--- config.mk ---
export PLATFORM = ihp-sg13g2
export DESIGN_NAME = weight_fetch_seq
export DESIGN_NICKNAME = d
export VERILOG_FILES = /design/src/rtl/weight_fetch_seq.sv
export SDC_FILE = /design/constraint.sdc
export NUM_CORES = 2
export LEC_CHECK = 0
export ABC_AREA = 1
export BUFFER_PORTS_ARGS = -buffer_cell sg13g2_buf_2
export CAP_MARGIN = 15
export CORE_MARGIN = 25
export CORE_UTILIZATION = 40
export DETAILED_ROUTE_END_ITERATION = 16
export PLACE_DENSITY = 0.58
export REMOVE_ABC_BUFFERS = 1
export SLEW_MARGIN = 5
export SYNTH_ARGS = -nofsm -noshare
export SYNTH_HDL_FRONTEND = slang
export SYNTH_SLANG_ARGS = --single-unit
--- constraint.sdc ---
create_clock -name clk -period 4.1 [get_ports clk]
set_input_delay 0.41 -clock clk [delete_from_list [all_inputs] [get_ports clk]]
set_output_delay 0.41 -clock clk [all_outputs]
set_load 0.02 [all_outputs]
--- src/rtl/weight_fetch_seq.sv ---
// weight_fetch_seq
//   Read-side sequencer for a per-layer 32-bank weight ROM. Drives the ROM
//   address, tracks the ROM's one-cycle registered read latency with a two
//   stage valid pipeline, and buffers returned weight vectors in a 4-entry
//   FIFO (registered head plus 3 backing entries) presented to the PE array
//   over a valid/ready stream.
//
// Ports
//   clk        clock, all logic on posedge
//   rst        synchronous active-high reset
//   start      pulse, begins a pass when idle
//   loops      (WFETCH_LOOP_EN only) extra sweeps, sampled with start
//   last_addr  final address of the pass, sampled on accepted start
//   rom_addr   registered ROM address
//   rom_data   ROM registered output, valid one cycle after rom_addr
//   w_valid / w_ready / w_data / w_last   weight vector stream to PE array
//   busy       pass in progress
//   done       one-cycle pulse when the last-tagged vector has handshaken
//
// Configuration
//   WFETCH_LOOP_EN  when defined, adds the 8-bit `loops` input: the pass
//                   re-sweeps 0..last_addr loops+1 times back-to-back.

module weight_fetch_seq #(
  parameter int WIDTH = 16,
  parameter int ADDR  = 10,
  parameter int NUM   = 32
) (
  input  logic                      clk,
  input  logic                      rst,
  input  logic                      start,
`ifdef WFETCH_LOOP_EN
  input  logic [7:0]                loops,
`endif
  input  logic [ADDR-1:0]           last_addr,
  output logic [ADDR-1:0]           rom_addr,
  input  logic [0:NUM-1][WIDTH-1:0] rom_data,
  output logic                      w_valid,
  input  logic                      w_ready,
  output logic [0:NUM-1][WIDTH-1:0] w_data,
  output logic                      w_last,
  output logic                      busy,
  output logic                      done
);

  localparam int VW = WIDTH * NUM;
  localparam int QD = 3;  // backing entries behind the head register

  typedef enum logic [1:0] {IDLE, RUN, DRAIN} state_t;
  state_t state_reg, state_next;

  logic [ADDR-1:0] rom_addr_reg, last_reg;
  logic            v1_reg, v2_reg, l1_reg, l2_reg;
  logic            busy_reg, done_reg;
  logic [7:0]      loops_in, loops_reg;

  logic            head_valid_reg, head_last_reg;
  logic [VW-1:0]   head_data_reg;
  logic [1:0]      q_cnt_reg;
  logic [VW:0]     q_ent [0:QD-1];

  logic            pop, push, q_push, head_load, q_shift;
  logic            at_end, final_addr, credit_ok;
  logic [3:0]      occ;
  logic [VW:0]     push_ent;

  logic            issue, issue_last, loop_wrap, finish;
  logic [ADDR-1:0] issue_addr;
  logic [7:0]      loops_after;

`ifdef WFETCH_LOOP_EN
  assign loops_in = loops;
`else
  assign loops_in = 8'd0;
`endif

  assign pop       = head_valid_reg & w_ready;
  assign push      = v2_reg;
  assign push_ent  = {l2_reg, rom_data};
  assign head_load = !head_valid_reg || pop;
  assign q_shift   = head_load && (q_cnt_reg != 2'd0);
  // A push bypasses the queue only when the head is being refilled from empty.
  assign q_push    = push && !(head_load && (q_cnt_reg == 2'd0));

  // Credit: everything stored plus everything in flight from the ROM must fit
  // in the 4 entries after this cycle's issue.
  assign occ        = 4'(q_cnt_reg) + 4'(head_valid_reg) + 4'(v1_reg) + 4'(v2_reg) - 4'(pop);
  assign credit_ok  = occ < 4'd4;
  assign at_end     = rom_addr_reg == last_reg;
  assign final_addr = at_end && (loops_reg == 8'd0);

  // ---------------- FSM: state register ----------------
  always_ff @(posedge clk) begin
    if (rst) state_reg <= IDLE;
    else     state_reg <= state_next;
  end

  // ---------------- FSM: next state ----------------
  always_comb begin
    state_next = state_reg;
    case (state_reg)
      IDLE:    if (start) state_next = RUN;
      RUN:     if (final_addr) state_next = DRAIN;
      DRAIN:   if (pop && head_last_reg) state_next = IDLE;
      default: state_next = IDLE;
    endcase
  end

  // ---------------- FSM: outputs (issue control) ----------------
  // rom_addr always holds the most recently issued address, so an issue in
  // RUN targets rom_addr+1 (or 0 when another sweep begins).
  always_comb begin
    issue       = 1'b0;
    issue_addr  = rom_addr_reg;
    issue_last  = 1'b0;
    loop_wrap   = 1'b0;
    finish      = 1'b0;
    loops_after = loops_reg;
    case (state_reg)
      IDLE: begin
        if (start) begin
          issue      = 1'b1;
          issue_addr = '0;
          issue_last = (last_addr == '0) && (loops_in == 8'd0);
        end
      end
      RUN: begin
        if (!final_addr && credit_ok) begin
          issue       = 1'b1;
          loop_wrap   = at_end;
          issue_addr  = at_end ? '0 : rom_addr_reg + 1'b1;
          loops_after = at_end ? loops_reg - 8'd1 : loops_reg;
          issue_last  = (issue_addr == last_reg) && (loops_after == 8'd0);
        end
      end
      DRAIN:   finish = pop && head_last_reg;
      default: ;
    endcase
  end

  // ---------------- Address / latency pipeline ----------------
  always_ff @(posedge clk) begin
    if (rst) begin
      rom_addr_reg <= '0;
      last_reg     <= '0;
      loops_reg    <= 8'd0;
      v1_reg       <= 1'b0;
      v2_reg       <= 1'b0;
      l1_reg       <= 1'b0;
      l2_reg       <= 1'b0;
      busy_reg     <= 1'b0;
      done_reg     <= 1'b0;
    end else begin
      if (issue) rom_addr_reg <= issue_addr;
      if (state_reg == IDLE && start) begin
        last_reg  <= last_addr;
        loops_reg <= loops_in;
      end else if (loop_wrap) begin
        loops_reg <= loops_reg - 8'd1;
      end
      // v1: rom_addr is a fresh issue; v2: rom_data carries that word now.
      v1_reg   <= issue;
      l1_reg   <= issue_last;
      v2_reg   <= v1_reg;
      l2_reg   <= l1_reg;
      busy_reg <= (state_next != IDLE);
      done_reg <= finish;
    end
  end

  // ---------------- FIFO backing entries (shift queue) ----------------
  genvar gi;
  for (gi = 0; gi < QD; gi++) begin : g_q
    logic [VW:0] ent_reg, ent_next, upper;
    if (gi < QD - 1) begin : g_mid
      assign upper = q_ent[gi+1];
    end else begin : g_top
      assign upper = ent_reg;
    end
    always_comb begin
      ent_next = q_shift ? upper : ent_reg;
      if (q_push && (gi == int'(q_cnt_reg) - int'(q_shift))) ent_next = push_ent;
    end
    always_ff @(posedge clk) begin
      if (rst) ent_reg <= '0;
      else     ent_reg <= ent_next;
    end
    assign q_ent[gi] = ent_reg;
  end

  always_ff @(posedge clk) begin
    if (rst) q_cnt_reg <= 2'd0;
    else     q_cnt_reg <= q_cnt_reg + 2'(q_push) - 2'(q_shift);
  end

  // ---------------- FIFO head register ----------------
  // Head data/last are only reloaded with a real entry, so they hold the
  // previous vector while w_valid is low.
  always_ff @(posedge clk) begin
    if (rst) begin
      head_valid_reg <= 1'b0;
      head_last_reg  <= 1'b0;
      head_data_reg  <= '0;
    end else if (head_load) begin
      if (q_cnt_reg != 2'd0) begin
        {head_last_reg, head_data_reg} <= q_ent[0];
        head_valid_reg <= 1'b1;
      end else if (push) begin
        {head_last_reg, head_data_reg} <= push_ent;
        head_valid_reg <= 1'b1;
      end else begin
        head_valid_reg <= 1'b0;
      end
    end
  end

  assign rom_addr = rom_addr_reg;
  assign w_valid  = head_valid_reg;
  assign w_data   = head_data_reg;
  assign w_last   = head_last_reg;
  assign busy     = busy_reg;
  assign done     = done_reg;

endmodule
==> metrics list <==
- Counting instances, the worst hold path has a depth of 3.
- By area the synthesized netlist is led by dfrbpq_1 (54%), o21ai_1 (12%), a21oi_1 (9.7%), a221oi_1 (4.5%), buf_1 (4.1%).
- The total area inside the core boundary comes to 469000 um^2.
- Clock-pin slew was measured on the worst setup and hold paths at 0.03 ns.
- Entering global routing, the biggest net connects 17 pins.
- Die Height: 736 um
* Crit. path cell count: 17
- Setup repair after global routing left no endpoint under its margin.
- XOR/XNOR Fraction of Synth Area: 0.154%
- Setup crit end kind: register
* Remaining max-slew budget at the tightest pin: 80.4%
- Power comes to 74.8 mW.
* Max stage delay on crit path: 0.28 ns
* Slowest CP cell: buf_1
- The count of buffers added on input and output ports is 1051.
* Cells along the critical path: nor2_2 -> nor2_2 -> inv_8 -> nor2_2 -> a21oi_2 -> inv_2 -> nand2_2 -> buf_2 -> buf_1 -> buf_1 -> buf_1 -> buf_1 -> buf_1 -> buf_1 -> o21ai_1 -> o21ai_1 -> a21oi_1
* Count of nets after finishing: 15900
- Final Wtd Congestion: 0.562
- Total Neg Setup Slack: 0 ns
- DRC violations left: 0
* Total of max-cap violations: 0
* Number of clock sinks: 2091
- Top cell type by total area after synthesis: dfrbpq_1
* Buffers inserted during post-CTS setup optimization: 0
- Remaining antenna violation count: 0
- Number of global-route vias before repair: 90000
- Summing the areas of all and, or, nand and nor instances in the mapped netlist gives 7.02% of the synthesized area.
- Critical path data arrival time: 3.14 ns
* Ranking of synthesized cells by instance count: o21ai_1 (2446), dfrbpq_1 (2091), a21oi_1 (2016)
- Buffers inserted during clock tree synthesis total 343.
* Power density normalized to cell area: 326 nW/um^2
- Library cells used by synthesis: 33
- The first global-routing pass estimated 661000 um of wire.
- Clock tree synthesis selected as its root buffer the cell buf_16.
- Synthesis handed over a netlist of 11600 instances.
* Count leader, synth: o21ai_1
- After detailed routing, the average wire length per cell comes to 28.9 um.
- Summing the areas of all compound-gate instances in the mapped netlist gives 26.0% of the synthesized area.
- Register area share after synthesis: 54.5%
* Worst min path class: input port to register
- Outcome: finished, violations left
- Based on the critical path, the design can be clocked at up to 355 MHz.
* Fraction of final layout cells sized beyond drive strength 1: 9.83%
- The number of endpoints with negative hold slack in the final report is 0.
- Data required time of the critical path: 4.42 ns
- Yosys top cell area share: 54.5%
* Multiplexer share of the synthesized area: 0%
* Number of core rows: 181
- Total overflow reported by the global router: 0
- Number of search-and-repair iterations in the first detailed-routing pass: 7
- Min Tclk post-route: 2.82 ns
- Relative to the synthesized area, the layout overhead comes to 22.0%.
- Max Clock Skew: 0.0189 ns
- Clock tree from TritonCTS: built
- Post-Place Cells: 14700
* Register area: 102000 um^2
- Type of the setup path with the least slack: register to register
- Number of antenna violations at the first check in global routing: 5
- At the pin with the least slew margin, the transition time is 0.490 ns.
- The max-slew violation total from the final report is 0.
- The checks that failed: max-fanout violations.
- Leakage Power: 16200 nW
* I/O pin count: 1052
- Footprint of the multi-input gates: 62500 um^2
* Pre-CTS setup slack: 0.987 ns
- Final WS setup: 1.28 ns
- Main synth FF type: dfrbpq_1
- Dividing the final minimum period by the clock period gives 68.7%.
- Clock tree buffer depth: 4
* Critical path startpoint category: register
- Family of cells with the greatest summed delay on the critical path: buffers and inverters
- Cell area after technology mapping: 188000 um^2
- Across the VDD grid, the largest voltage drop is 0.0214 V.
- The critical path contains buffers and inverters numbering 9 combined.
* Biggest fanout along the worst timing path: 8
* Worst reg2reg path depth: 17
- Maximum level of the CTS H-tree: 6
- Die Outline Area: 541000 um^2
- Fill cell count: 27200
- Dividing the detail-routed via count by the number of cells gives 5.60.
* Number of flip-flops in the largest register: 1026
- Starting density of the core: 40.1%
- Number of DRC markers after the initial detailed-route iteration: 4522
- Endpoints failing setup: 0
* Post-detail-place hpwl: 357000 um
- Skew-Pair Late Insertion Delay: 0.46 ns
- The number of antenna diodes in the final layout is 0.
* Overall die width: 736 um
* Synthesis-stage register bit count: 2091
- GRT Overall Usage: 10.2%
- For this run, the number of Yosys warnings is 1.
- A synthesized cell averages 16.2 um^2.
- The final route contains 86500 vias.
- Tap cells: 0
* Final cell count without fillers: 15400
* CP dominant cell by count: buf_1
- Wire length reported by the detailed router: 447000 um
* Combinational family with the most area after synthesis: compound AO/OA/AOI/OAI gates
* Max-fanout violation count: 1
==> worst paths after layout <==
path / start / endpoint / slack [ns]
max: q_cnt_reg[0] / g_q[0].upper[101] / 1.28
min: rom_data[267] / g_q[0].ent_reg[267] / 0.19
max reg2reg: q_cnt_reg[0] / g_q[0].upper[101] / 1.28
min reg2reg: l1_reg / l2_reg / 0.28
==> layout by cell type, fill, tap and decap left out, types with 3 or more instances in the layout <==
cell type	n
nand3_1	17
nor2b_2	3
dfrbpq_1	2091
nor2_1	579
nor2b_1	40
a21oi_1	2016
inv_1	1057
a21o_1	3
nand2_1	1008
nor3_2	3
inv_4	3
xor2_1	4
buf_16	363
nor2_2	12
a22oi_1	3
a221oi_1	580
inv_2	4
buf_1	1536
nor3_1	75
dlygate4sd3_1	341
buf_4	6
buf_8	19
xnor2_1	16
nand2b_1	12
o21ai_1	2446
nand2_2	8
buf_2	1095
tiehi	2091
==> worst reg2reg max path, stage delays in order, from the launching register on <==
cell	delay (ns)
dfrbpq_1	0.23
nor2_2	0.24
nor2_2	0.19
inv_8	0.06
nor2_2	0.05
a21oi_2	0.10
inv_2	0.04
nand2_2	0.11
buf_2	0.20
buf_1	0.28
buf_1	0.26
buf_1	0.21
buf_1	0.18
buf_1	0.18
buf_1	0.19
o21ai_1	0.07
o21ai_1	0.05
a21oi_1	0.08
==> area by class of cell <==
type                       instances  area share (%)
sequential                      2091            44.6
tie                             2091            6.61
multi-input combinational       6833            27.2
clock buffer                     362            7.15
inverter                        1065            2.54
timing repair buffer            2998            11.9
==> kinds of logic after synthesis <==
family	after synthesis
AOI/OAI and AO/OA	5049
xor gates and xnor gates	20
buffers and inverters	2684
DFF	2091
other	1
and+or+nand+nor	1764
==> where the power goes <==
| group | internal (mW) | total [mW] | switching [mW] |
|---|---|---|---|
| Sequential | 35.3 | 36.7 | 1.44 |
| Clock | 12.8 | 19.4 | 6.58 |
| Combinational | 6.02 | 18.7 | 12.7 |
| Total | 54.1 | 74.8 | 20.7 |
==> per-stage QoR <==
stage	area [um^2]	utilization (%)	hold WS, ns
2_1_floorplan	186000	-	0.243
3_3_place_gp	208000	44.3	0.276
3_5_place_dp	208000	44.3	0.277
4_1_cts	230000	49.0	0.000128
5_1_grt	230000	49.0	0.00117
6_report	230000	49.0	0.191
==> repair_timing <==
item | CTS | global route
gates resized for setup | 0 | 0
endpoints found under the setup margin | 0 | 0
hold buffers | 341 | 0
endpoints found under the hold margin | 679 | 0
==> routing by layer <==
layer / wire length (um) / track usage (%) / vias up
Metal5: 16 / 0 / -
Metal3: 218000 / 18.4 / 1034
Metal4: 7640 / 0.125 / 4
Metal2: 221000 / 22.6 / 39000
Metal1: - / - / 46500
Note: power is estimated with default switching activity, not from simulation.
